===== src/rtl/effect_scheduler_pkg.sv =====
// Shared types and constants for the effect scheduler.
//   state_t : frame controller states (IDLE, REQ_L, RSP_L, REQ_R, RSP_R)
//   CH_L/CH_R : engine channel tags (0 = left, 1 = right)
//   chan_of : channel handled by a given state
package effect_scheduler_pkg;

  typedef enum logic [2:0] {
    IDLE  = 3'd0,
    REQ_L = 3'd1,
    RSP_L = 3'd2,
    REQ_R = 3'd3,
    RSP_R = 3'd4
  } state_t;

  localparam logic CH_L = 1'b0;
  localparam logic CH_R = 1'b1;

  function automatic logic chan_of(input state_t s);
    return ((s == REQ_R) || (s == RSP_R)) ? CH_R : CH_L;
  endfunction

endpackage


===== src/rtl/effect_scheduler_sw_debounce.sv =====
// Single-bit stability filter for an already synchronised switch input.
// The output follows the input only after the input has held a value
// different from the current output for DB_CYC consecutive clocks.
// Ports:
//   i_clk   clock
//   i_rst_n asynchronous active-low reset (output resets to 0)
//   i_bit   synchronised raw switch bit
//   o_bit   debounced switch bit
module effect_scheduler_sw_debounce #(
  parameter int unsigned DB_CYC = 16
) (
  input  logic i_clk,
  input  logic i_rst_n,
  input  logic i_bit,
  output logic o_bit
);

  localparam int unsigned CW = $clog2(DB_CYC + 1);

  logic [CW-1:0] r_cnt;
  logic          r_stable;

  always_ff @(posedge i_clk or negedge i_rst_n) begin
    if (!i_rst_n) begin
      r_cnt    <= '0;
      r_stable <= 1'b0;
    end else if (i_bit == r_stable) begin
      r_cnt <= '0;
    end else if (r_cnt == CW'(DB_CYC - 1)) begin
      r_stable <= i_bit;
      r_cnt    <= '0;
    end else begin
      r_cnt <= r_cnt + 1'b1;
    end
  end

  assign o_bit = r_stable;

endmodule


===== src/rtl/effect_scheduler.sv =====
// Frame-level controller for the shared effect engine. On each rising edge
// of the synchronised LRCK it captures one stereo frame plus the switch
// configuration, sends L then R through the engine with a valid/ready
// handshake, and presents both results together with a one-cycle
// frame_done pulse. An engine that stays silent for TIMEOUT cycles is
// bypassed with the dry sample.
// Build option: define SW_DEBOUNCE_EN to add a DB_CYC stability filter on
// every switch bit after its 2-flop synchroniser.
// Ports:
//   clk, reset_n              MCLK and asynchronous active-low reset
//   lrck                      LR clock (asynchronous, synchronised here)
//   data_l_in, data_r_in      decoded samples
//   sw_in                     raw effect-enable switches
//   eng_valid/ready/data/chan/cfg   request side of the engine
//   res_valid, res_data       result side of the engine
//   data_l_out, data_r_out    processed samples, held between frames
//   frame_done                pulse when the outputs update
//   busy                      controller not idle
//   overrun, timeout_err      sticky error flags, cleared by err_clr
module effect_scheduler
  import effect_scheduler_pkg::*;
#(
  parameter int unsigned RES     = 32,
  parameter int unsigned NCFG    = 10,
  parameter int unsigned TIMEOUT = 64,
  parameter int unsigned DB_CYC  = 16
) (
  input  logic            clk,
  input  logic            reset_n,
  input  logic            lrck,
  input  logic [RES-1:0]  data_l_in,
  input  logic [RES-1:0]  data_r_in,
  input  logic [NCFG-1:0] sw_in,
  output logic            eng_valid,
  input  logic            eng_ready,
  output logic [RES-1:0]  eng_data,
  output logic            eng_chan,
  output logic [NCFG-1:0] eng_cfg,
  input  logic            res_valid,
  input  logic [RES-1:0]  res_data,
  output logic [RES-1:0]  data_l_out,
  output logic [RES-1:0]  data_r_out,
  output logic            frame_done,
  output logic            busy,
  output logic            overrun,
  output logic            timeout_err,
  input  logic            err_clr
);

  localparam int unsigned TW = $clog2(TIMEOUT + 1);

  // LRCK synchroniser and rising-edge detect
  logic r_lrck_s1, r_lrck_s2, r_lrck_d;
  logic w_frame_edge;

  always_ff @(posedge clk or negedge reset_n) begin
    if (!reset_n) begin
      r_lrck_s1 <= 1'b0;
      r_lrck_s2 <= 1'b0;
      r_lrck_d  <= 1'b0;
    end else begin
      r_lrck_s1 <= lrck;
      r_lrck_s2 <= r_lrck_s1;
      r_lrck_d  <= r_lrck_s2;
    end
  end

  assign w_frame_edge = r_lrck_s2 & ~r_lrck_d;

  // Switch synchroniser, optionally followed by a debounce filter
  logic [NCFG-1:0] r_sw_s1, r_sw_s2;
  logic [NCFG-1:0] w_sw;

  always_ff @(posedge clk or negedge reset_n) begin
    if (!reset_n) begin
      r_sw_s1 <= '0;
      r_sw_s2 <= '0;
    end else begin
      r_sw_s1 <= sw_in;
      r_sw_s2 <= r_sw_s1;
    end
  end

`ifdef SW_DEBOUNCE_EN
  for (genvar gi = 0; gi < NCFG; gi++) begin : g_db
    effect_scheduler_sw_debounce #(
      .DB_CYC (DB_CYC)
    ) u_db (
      .i_clk   (clk),
      .i_rst_n (reset_n),
      .i_bit   (r_sw_s2[gi]),
      .o_bit   (w_sw[gi])
    );
  end
`else
  assign w_sw = r_sw_s2;
  // DB_CYC has no effect without the debounce filter.
  if (DB_CYC > 0) begin : g_db_unused
  end
`endif

  // Frame controller
  state_t          r_state, w_state_nxt;
  logic [RES-1:0]  r_cap_l, r_cap_r, r_res_l;
  logic [RES-1:0]  r_out_l, r_out_r;
  logic [NCFG-1:0] r_cfg;
  logic [TW-1:0]   r_tcnt;
  logic            r_done, r_ovr, r_terr;

  logic w_capture, w_take_l, w_finish, w_tmo, w_tmo_hit, w_tcnt_clr;

  assign w_tmo = (r_tcnt == TW'(TIMEOUT - 1));

  // A timeout in REQ_* or RSP_* stands in for the missing result; a
  // handshake or a real result on the same cycle takes precedence.
  always_comb begin
    w_state_nxt = r_state;
    w_capture   = 1'b0;
    w_take_l    = 1'b0;
    w_finish    = 1'b0;
    w_tmo_hit   = 1'b0;
    w_tcnt_clr  = 1'b0;
    case (r_state)
      IDLE: begin
        if (w_frame_edge) begin
          w_capture   = 1'b1;
          w_tcnt_clr  = 1'b1;
          w_state_nxt = REQ_L;
        end
      end
      REQ_L: begin
        if (eng_ready) begin
          w_state_nxt = RSP_L;
        end else if (w_tmo) begin
          w_tmo_hit   = 1'b1;
          w_take_l    = 1'b1;
          w_tcnt_clr  = 1'b1;
          w_state_nxt = REQ_R;
        end
      end
      RSP_L: begin
        if (res_valid || w_tmo) begin
          w_tmo_hit   = ~res_valid;
          w_take_l    = 1'b1;
          w_tcnt_clr  = 1'b1;
          w_state_nxt = REQ_R;
        end
      end
      REQ_R: begin
        if (eng_ready) begin
          w_state_nxt = RSP_R;
        end else if (w_tmo) begin
          w_tmo_hit   = 1'b1;
          w_finish    = 1'b1;
          w_tcnt_clr  = 1'b1;
          w_state_nxt = IDLE;
        end
      end
      RSP_R: begin
        if (res_valid || w_tmo) begin
          w_tmo_hit   = ~res_valid;
          w_finish    = 1'b1;
          w_tcnt_clr  = 1'b1;
          w_state_nxt = IDLE;
        end
      end
      default: w_state_nxt = IDLE;
    endcase
  end

  always_ff @(posedge clk or negedge reset_n) begin
    if (!reset_n) begin
      r_state <= IDLE;
    end else begin
      r_state <= w_state_nxt;
    end
  end

  always_ff @(posedge clk or negedge reset_n) begin
    if (!reset_n) begin
      r_tcnt <= '0;
    end else if (w_tcnt_clr) begin
      r_tcnt <= '0;
    end else if (r_state != IDLE) begin
      r_tcnt <= r_tcnt + 1'b1;
    end
  end

  always_ff @(posedge clk or negedge reset_n) begin
    if (!reset_n) begin
      r_cap_l <= '0;
      r_cap_r <= '0;
      r_cfg   <= '0;
      r_res_l <= '0;
      r_out_l <= '0;
      r_out_r <= '0;
      r_done  <= 1'b0;
    end else begin
      r_done <= w_finish;
      if (w_capture) begin
        r_cap_l <= data_l_in;
        r_cap_r <= data_r_in;
        r_cfg   <= w_sw;
      end
      if (w_take_l) begin
        r_res_l <= w_tmo_hit ? r_cap_l : res_data;
      end
      if (w_finish) begin
        r_out_l <= r_res_l;
        r_out_r <= w_tmo_hit ? r_cap_r : res_data;
      end
    end
  end

  // Sticky flags: a new set event wins over err_clr on the same cycle.
  always_ff @(posedge clk or negedge reset_n) begin
    if (!reset_n) begin
      r_ovr  <= 1'b0;
      r_terr <= 1'b0;
    end else begin
      if (w_frame_edge && (r_state != IDLE)) r_ovr <= 1'b1;
      else if (err_clr)                      r_ovr <= 1'b0;
      if (w_tmo_hit)                         r_terr <= 1'b1;
      else if (err_clr)                      r_terr <= 1'b0;
    end
  end

  assign eng_valid   = (r_state == REQ_L) || (r_state == REQ_R);
  assign eng_chan    = chan_of(r_state);
  assign eng_data    = (chan_of(r_state) == CH_R) ? r_cap_r : r_cap_l;
  assign eng_cfg     = r_cfg;
  assign busy        = (r_state != IDLE);
  assign data_l_out  = r_out_l;
  assign data_r_out  = r_out_r;
  assign frame_done  = r_done;
  assign overrun     = r_ovr;
  assign timeout_err = r_terr;

endmodule


===== config.mk =====
export PLATFORM = ihp-sg13g2
export DESIGN_NAME = effect_scheduler
export DESIGN_NICKNAME = d
export VERILOG_FILES = /design/src/rtl/effect_scheduler_pkg.sv /design/src/rtl/effect_scheduler_sw_debounce.sv /design/src/rtl/effect_scheduler.sv
export SDC_FILE = /design/constraint.sdc
export NUM_CORES = 1
export LEC_CHECK = 0
export BUFFER_PORTS_ARGS = -buffer_cell sg13g2_buf_4
export CAP_MARGIN = 20
export CORE_MARGIN = 17
export CORE_UTILIZATION = 47
export CTS_BUF_LIST = sg13g2_buf_8 sg13g2_buf_16
export CTS_CLUSTER_SIZE = 8
export DETAILED_ROUTE_END_ITERATION = 8
export GPL_TIMING_DRIVEN = 0
export HOLD_SLACK_MARGIN = 0.02
export PLACE_DENSITY_LB_ADDON = 0.15
export SLEW_MARGIN = 25
export SYNTH_ARGS = -nofsm -noshare
export SYNTH_HDL_FRONTEND = slang
export SYNTH_SLANG_ARGS = --single-unit

===== constraint.sdc =====
create_clock -name clk -period 2 [get_ports clk]
set_clock_uncertainty 0.15 [all_clocks]
set_input_delay 0.1 -clock clk [delete_from_list [all_inputs] [get_ports clk]]
set_output_delay 0.1 -clock clk [all_outputs]
set_load 0.01 [all_outputs]

==> impl_results.md, run 1 <==
- # nets final: 1147
- Worst vdd ir: 9900 uV
- Unique masters post-synth: 30
- Worst hold slack: 0.0401 ns
- Syn avg cell area: 27.6 um^2
- Final setup TNS: 0 ns
- Drt via density: 6.04
- Post-place setup slack: -0.351 ns
- CP startpoint kind: flop
- WHS Path Cells: 0
- Yosys warnings: 1
- Ant. Diodes: 0
- Max-fanout violation count: 0
- Gr usage total: 10.2%
- Synth top area cells: dfrbpq_1 61%, mux2_1 29%, buf_8 2.1%
- Post-synthesis sequential area ratio: 61.1%
- Largest net degree at the start of global routing: 9
- Non-Filler Instances: 1036
- Status: completed
- Slew headroom: 83.4%
- CTS root buf: buf_8
- Initial antenna violation count: 0
- Sink Count: 206
- Final Hold Viols: 0
- HPWL after DPL: 28700 um
- Final Max Tran Viols: 0
- Worst R2R Start: r_tcnt[0]
- CTS H-tree lvls: 2
- Reg-to-reg slack, setup: 0.09 ns
- Initial DRC Count: 313
- Num rows: 49
- Antenna-violating nets left: 0
- Vias post-DR: 6254
- GPL Wtd Cong: 0.561
- Syn_nets: 711
- Min-Delay Endpoint: r_sw_s2[3]
- PortBufs: 222
- R2R Path End: data_l_out[19]
- RSZ-0062 raised after global routing: false
- Min cycle time layout: 1.91 ns
- Core ar.: 34600 um^2
- Worst hold path type: flop to flop
- CP Capture Type: flop
- Area fraction of the dominant cell type after synthesis: 61.1%
- Max Cap Violations: 0
- First-pass GRT wire length: 56300 um
- Crit Path Category: flop to flop
- Skew-Pair Late Insertion Delay: 0.31 ns
- Chip width: 221 um
- CP Data Arrival Time: 1.94 ns
- Ratio of cells with drive above 1 in the final layout: 31.2%
- Drt first pass iters: 4
- Clk slew on worst S/H paths: 0.03 ns
- Placed cells: 888
- Tap Count: 0
- Fin crit share: 95.6%
- CP max FO: 8
- Die area: 49000 um^2
- Grt ovf: 0
- #FFs+latches synth: 206
- Synth-to-Final Area Change: 43.2%
- Total CTS buffers: 31
- Die Height: 221 um
- Post-Route WL: 38000 um
- DR WL/cell: 36.6 um
- R2R depth: 10
- CTS Buffer Depth: 3
- CP required: 2.03 ns
- Post-Syn Instances: 599
- Util after Layout: 68.3%
- Synth Cell Area: 16500 um^2
- Initial core utilization: 47.7%
- Synth Flop Type: dfrbpq_1
- Final WS setup: 0.0879 ns
- Worst slew pin tran: 0.417 ns
- Pleak: 0.960 uW
- Post-synth top area cell: dfrbpq_1
- Drt drc: 0
- Vias in the first global route: 7073
- Hold path start: r_sw_s1[3]
- Cell Pwr Density: 663 nW/um^2
- Top achievable clock speed: 523 MHz
- CTS tree: done
- I/O Pins: 224
- Endpoints failing setup: 0
==> final cells by class <==
| cell class | count | area [um^2] |
|---|---|---|
| Clock inverter | 1 | 7.26 |
| Fill cell | 1367 | 10900 |
| Clock buffer | 33 | 1390 |
| Multi-Input combinational cell | 347 | 5590 |
| Buffer | 41 | 842 |
| Timing Repair Buffer | 403 | 5680 |
| Sequential cell | 206 | 10100 |
| Inverter | 5 | 29.0 |
==> sequential cells by signal (all words and copies together) (netlist names) <==
signal,count
r_cap_r,32
r_lrck_d,1
r_tcnt,7
timeout_err,1
data_l_out,32
overrun,1
r_sw_s1,10
eng_cfg,10
data_r_out,32
r_lrck_s2,1
r_state,3
r_res_l,32
frame_done,1
r_cap_l,32
r_lrck_s1,1
r_sw_s2,10
==> cell usage after synthesis (3+ instances only) <==
| cell type | number |
|---|---|
| nor4_1 | 4 |
| buf_2 | 12 |
| dfrbpq_1 | 206 |
| buf_4 | 6 |
| nor2_1 | 14 |
| nand3_1 | 5 |
| o21ai_1 | 12 |
| a22oi_1 | 3 |
| nand2b_1 | 4 |
| nor2b_1 | 3 |
| buf_16 | 5 |
| buf_1 | 3 |
| inv_1 | 4 |
| buf_8 | 15 |
| a21oi_1 | 8 |
| nand2_1 | 9 |
| nor3_1 | 3 |
| mux2_1 | 267 |
==> power by group <==
part           total (uW)  switching (uW)  internal [uW]
sequential           8260             649           7610
combinational        4020            1470           2550
clock                3400            1190           2210
==> worst max-delay path: stages (launching register included) <==
cell      delay [ns]
dfrbpq_1        0.23
and4_1          0.19
buf_8           0.09
nand4_1         0.18
a22oi_1         0.14
buf_2           0.12
buf_8           0.08
buf_4           0.14
buf_8           0.11
buf_2           0.16
mux2_1          0.19
==> layer usage <==
layer | track usage [%] | wire, um | vias up | part of all wire [%]
Metal5 | 0 | 10 | - | 0.026
Metal4 | 0.00895 | 272 | 2 | 0.72
Metal3 | 16.5 | 17100 | 69 | 45
Metal2 | 25.1 | 20600 | 2995 | 54
Metal1 | - | - | 3188 | -
==> how the worst max path moves through the flow <==
stage / slack [ns] / end / start / cells past startpoint
after floorplan: 0.53 / data_r_out[0] / r_tcnt[0] / 9
after global placement: 0.18 / data_r_out[30] / reset_n / 1
after detailed placement: -0.35 / data_r_out[16] / r_tcnt[0] / 10
after CTS: 0.001 / eng_cfg[1] / r_state[1] / 11
after global routing: 0.003 / eng_data[2] / r_state[1] / 11
final: 0.09 / data_l_out[19] / r_tcnt[0] / 10
==> kinds of logic (layout without fill, tap and decap cells) <==
logic type      after synthesis  in the layout  synth area share (%)
compound gates               25             25                  1.47
xor+xnor                      1              1                0.0879
buf+inv                      46            483                  5.01
flops                       206            206                  61.1
mux                         267            267                  29.3
simple gates                 54             54                  2.96
==> per-stage QoR <==
stage,total power [uW],area (um^2)
after CTS,15700,23600
after floorplan,10000,16500
after global routing,16200,23600
after detailed placement,12000,20200
after global placement,11800,19700
final,15700,23600
==> repair_timing <==
| item | CTS | global route |
|---|---|---|
| gates resized for setup | 32 | 15 |
| pin swaps | 1 | 0 |
| setup endpoints to repair | 127 | 95 |
| setup buffers | 3 | 0 |
| hold buffers | 111 | 0 |
| cloned | 0 | 0 |
| endpoints found under the hold margin | 146 | 0 |
==> cells in the final DEF (no fill, tap or decap), types with 5 or more instances in the layout <==
| master | netlist | final |
|---|---|---|
| nor2_1 | 14 | 14 |
| dlygate4sd3_1 | 0 | 111 |
| nand3_1 | 5 | 5 |
| a21oi_1 | 8 | 8 |
| buf_1 | 3 | 50 |
| buf_16 | 5 | 33 |
| mux2_1 | 267 | 267 |
| buf_8 | 15 | 26 |
| buf_2 | 12 | 19 |
| dfrbpq_1 | 206 | 205 |
| o21ai_1 | 12 | 12 |
| nand2_1 | 9 | 9 |
| buf_4 | 6 | 238 |
(Power assumes the default switching activity.)
==> inputs of run 2 (changes only) <==
Settings changed: BUFFER_PORTS_ARGS -buffer_cell sg13g2_buf_4 to default, CORE_MARGIN 17 to 24, DONT_BUFFER_PORTS from default to 1.
==> run 2 against run 1 <==
The run now ends with hold timing, fanout limit unresolved. Flip-flop and latch count did not move. Cell count fell by 24%. Critical path type is now flop to output port. Global-route usage fell by 1.6 points. Sequential power rose by 2%. Utilization fell by 8.6 points. Clock-buffer cell count did not move. Worst setup slack improved by 0.020 ns. Sequential share of layout area rose by 7.0 points. Largest cell class unchanged. Combinational power fell by 34%. Critical endpoint is now eng_data[13]. Wire length fell by 4.2%. Fmax rose by 1.1%. Register-to-register slack improved by 0.05 ns.
==> impl_results.md, run 2 (same netlist as run 1, synthesis figures left out) <==
- CTS tree: done
- CP startpoint kind: flop
- Die Height: 235 um (+6.3%)
- Drt drc: 0 (unchanged)
- Final Hold Viols: 80 (+80)
- Initial DRC Count: 280 (-11%)
- Sequential cell area: 10100 um^2 (unchanged)
- Crit Path Category: flop to output port
- Most frequent cells in the layout: 263 x mux2_1, 205 x dfrbpq_1, 115 x dlygate4sd3_1, 34 x buf_16, 26 x buf_8
- HPWL after DPL: 26200 um (-8.6%)
- Skew-Pair Late Insertion Delay: 0.30 ns (about the same)
- CP max FO: 8 (unchanged)
- GPL Wtd Cong: 0.592 (+5.4%)
- Commonest non-fill, non-tap cell in the layout: mux2_1
- Vias in the first global route: 5951 (-16%)
- CP Capture Type: output port
- Cell Pwr Density: 713 nW/um^2 (+7.4%)
- Pwr Total: 14500 uW (-7.8%)
- CTS H-tree lvls: 2 (unchanged)
- Worst hold slack: -0.176 ns (-0.217 ns)
- Area of the multi-input gates: 5600 um^2 (+0.13%)
- Synth-to-Final Area Change: 22.9%
- Min cycle time layout: 1.89 ns (-0.0199 ns)
- I/O Pins: 224 (unchanged)
- CTS root buf: buf_8
- Core ar.: 34000 um^2 (-1.8%)
- Largest net degree at the start of global routing: 207 (+198)
- Slew headroom: 85.4% (+2.1 points)
- Drt first pass iters: 4 (unchanged)
- Total CTS buffers: 31 (unchanged)
- Fin crit share: 94.6% (-1.0 points)
- Worst hold path type: primary input to async pin
- Chip width: 235 um (+6.3%)
- Max Cap Violations: 0 (unchanged)
- Ant. Diodes: 0 (unchanged)
- Worst vdd ir: 7360 uV (-26%)
- Drt via density: 6.86 (+14%)
- CP Data Arrival Time: 1.64 ns (-0.30 ns)
- Sink Count: 206 (unchanged)
- Initial antenna violation count: 0 (unchanged)
- Initial core utilization: 48.6% (+0.87 points)
- First-pass GRT wire length: 52100 um (-7.5%)
- Endpoints failing setup: 0 (unchanged)
- Final setup TNS: 0 ns (unchanged)
- Grt ovf: 0 (unchanged)
- Num rows: 48 (-2.0%)
- Final Max Tran Viols: 0 (unchanged)
- CTS Buffer Depth: 3 (unchanged)
- # nets final: 895 (-22%)
- Max-fanout violation count: 1 (+1)
- Util after Layout: 59.7% (-8.6 points)
- CP required: 1.75 ns (-0.28 ns)
- Ratio of cells with drive above 1 in the final layout: 13.6% (-18 points)
- Worst slew pin tran: 0.365 ns (-0.0522 ns)
- Fillers: 1512 (+11%)
- DR WL/cell: 46.4 um (+27%)
- PortBufs: 0 (-100%)
- Vias post-DR: 5375 (-14%)
- Failing checks: hold timing, fanout limit
- Post-Route WL: 36400 um (-4.2%)
- Top achievable clock speed: 528 MHz (+1.1%)
- Die area: 55400 um^2 (+13%)
- Tap Count: 0 (unchanged)
- Status: finished with violations
- Pleak: 1.07 uW (+11%)
- Antenna-violating nets left: 0 (unchanged)
- Gr usage total: 8.56% (-1.6 points)
- Clk slew on worst S/H paths: 0.03 ns (about the same)
## run 2: cell types whose count changed in the layout (fill, tap and decap cells not counted), sizes merged
cell,delta
buf,-256
dlygate4sd3,+4
## run 2: through the flow
stage | worst slack [ns] | instance area [um^2] | cells | hold slack [ns]
2_1_floorplan | 0.533 | 16500 | 599 | -0.0178
3_3_place_gp | 0.330 | 16500 | 599 | -0.0175
3_5_place_dp | -0.497 | 16700 | 631 | -0.0175
4_1_cts | 0.0000104 | 20100 | 777 | -0.175
5_1_grt | -0.000806 | 20300 | 784 | 0.0217
6_report | 0.108 | 20300 | 784 | -0.176
## run 2: worst paths after layout
check / startpoint / endpoint / slack, ns / cells after the start
hold reg to reg: r_sw_s1[4] / r_sw_s2[4] / 0.04 / 0
hold / removal: reset_n / eng_cfg[6] / -0.18 / 0
min in group clk: r_sw_s1[4] / r_sw_s2[4] / 0.04 / 0
max in group asynchronous: reset_n / r_cap_l[13] / 1.20 / 2
setup reg to reg: r_state[0] / r_res_l[21] / 0.14 / 11
setup / recovery: r_state[1] / eng_data[13] / 0.11 / 10
## run 2: worst max-delay path: stages, from the launching register on
cell	delay (ns)
dfrbpq_1	0.20
buf_2	0.10
buf_4	0.11
nor2_1	0.05
buf_2	0.09
buf_4	0.10
a22oi_1	0.13
buf_8	0.12
buf_4	0.12
buf_8	0.10
mux2_2	0.21
## run 2: final cells by class
| class | count | area share [%] |
|---|---|---|
| plain buffers | 41 | 4.06 |
| clock buffers | 33 | 6.84 |
| clock inverters | 1 | 0.0358 |
| inverters | 5 | 0.143 |
| multi-input cells | 347 | 27.6 |
| flip-flops and latches | 206 | 49.7 |
| repair buffers | 151 | 11.6 |
## run 2: power breakdown
| part | switching (uW) | total [uW] | internal [uW] |
|---|---|---|---|
| Combinational | 1070 | 2670 | 1600 |
| Clock | 1150 | 3360 | 2210 |
| Sequential | 813 | 8430 | 7620 |
| Total | 3030 | 14500 | 11400 |
## run 2: routing by layer
metal | vias to the layer above | routed length, um | GRT usage, %
Metal1 | 2693 | - | -
Metal2 | 2613 | 19400 | 20.8
Metal3 | 69 | 16600 | 14.1
Metal4 | 0 | 373 | 0.0633
Metal5 | - | 0 | 0
## run 2: timing repair
action / CTS / global route
hold buffers: 112 / 4
resized for setup: 37 / 17
endpoints found under the setup margin: 147 / 139
hold endpoints to repair: 271 / 48
setup buffers: 0 / 3
pin swaps: 1 / 1
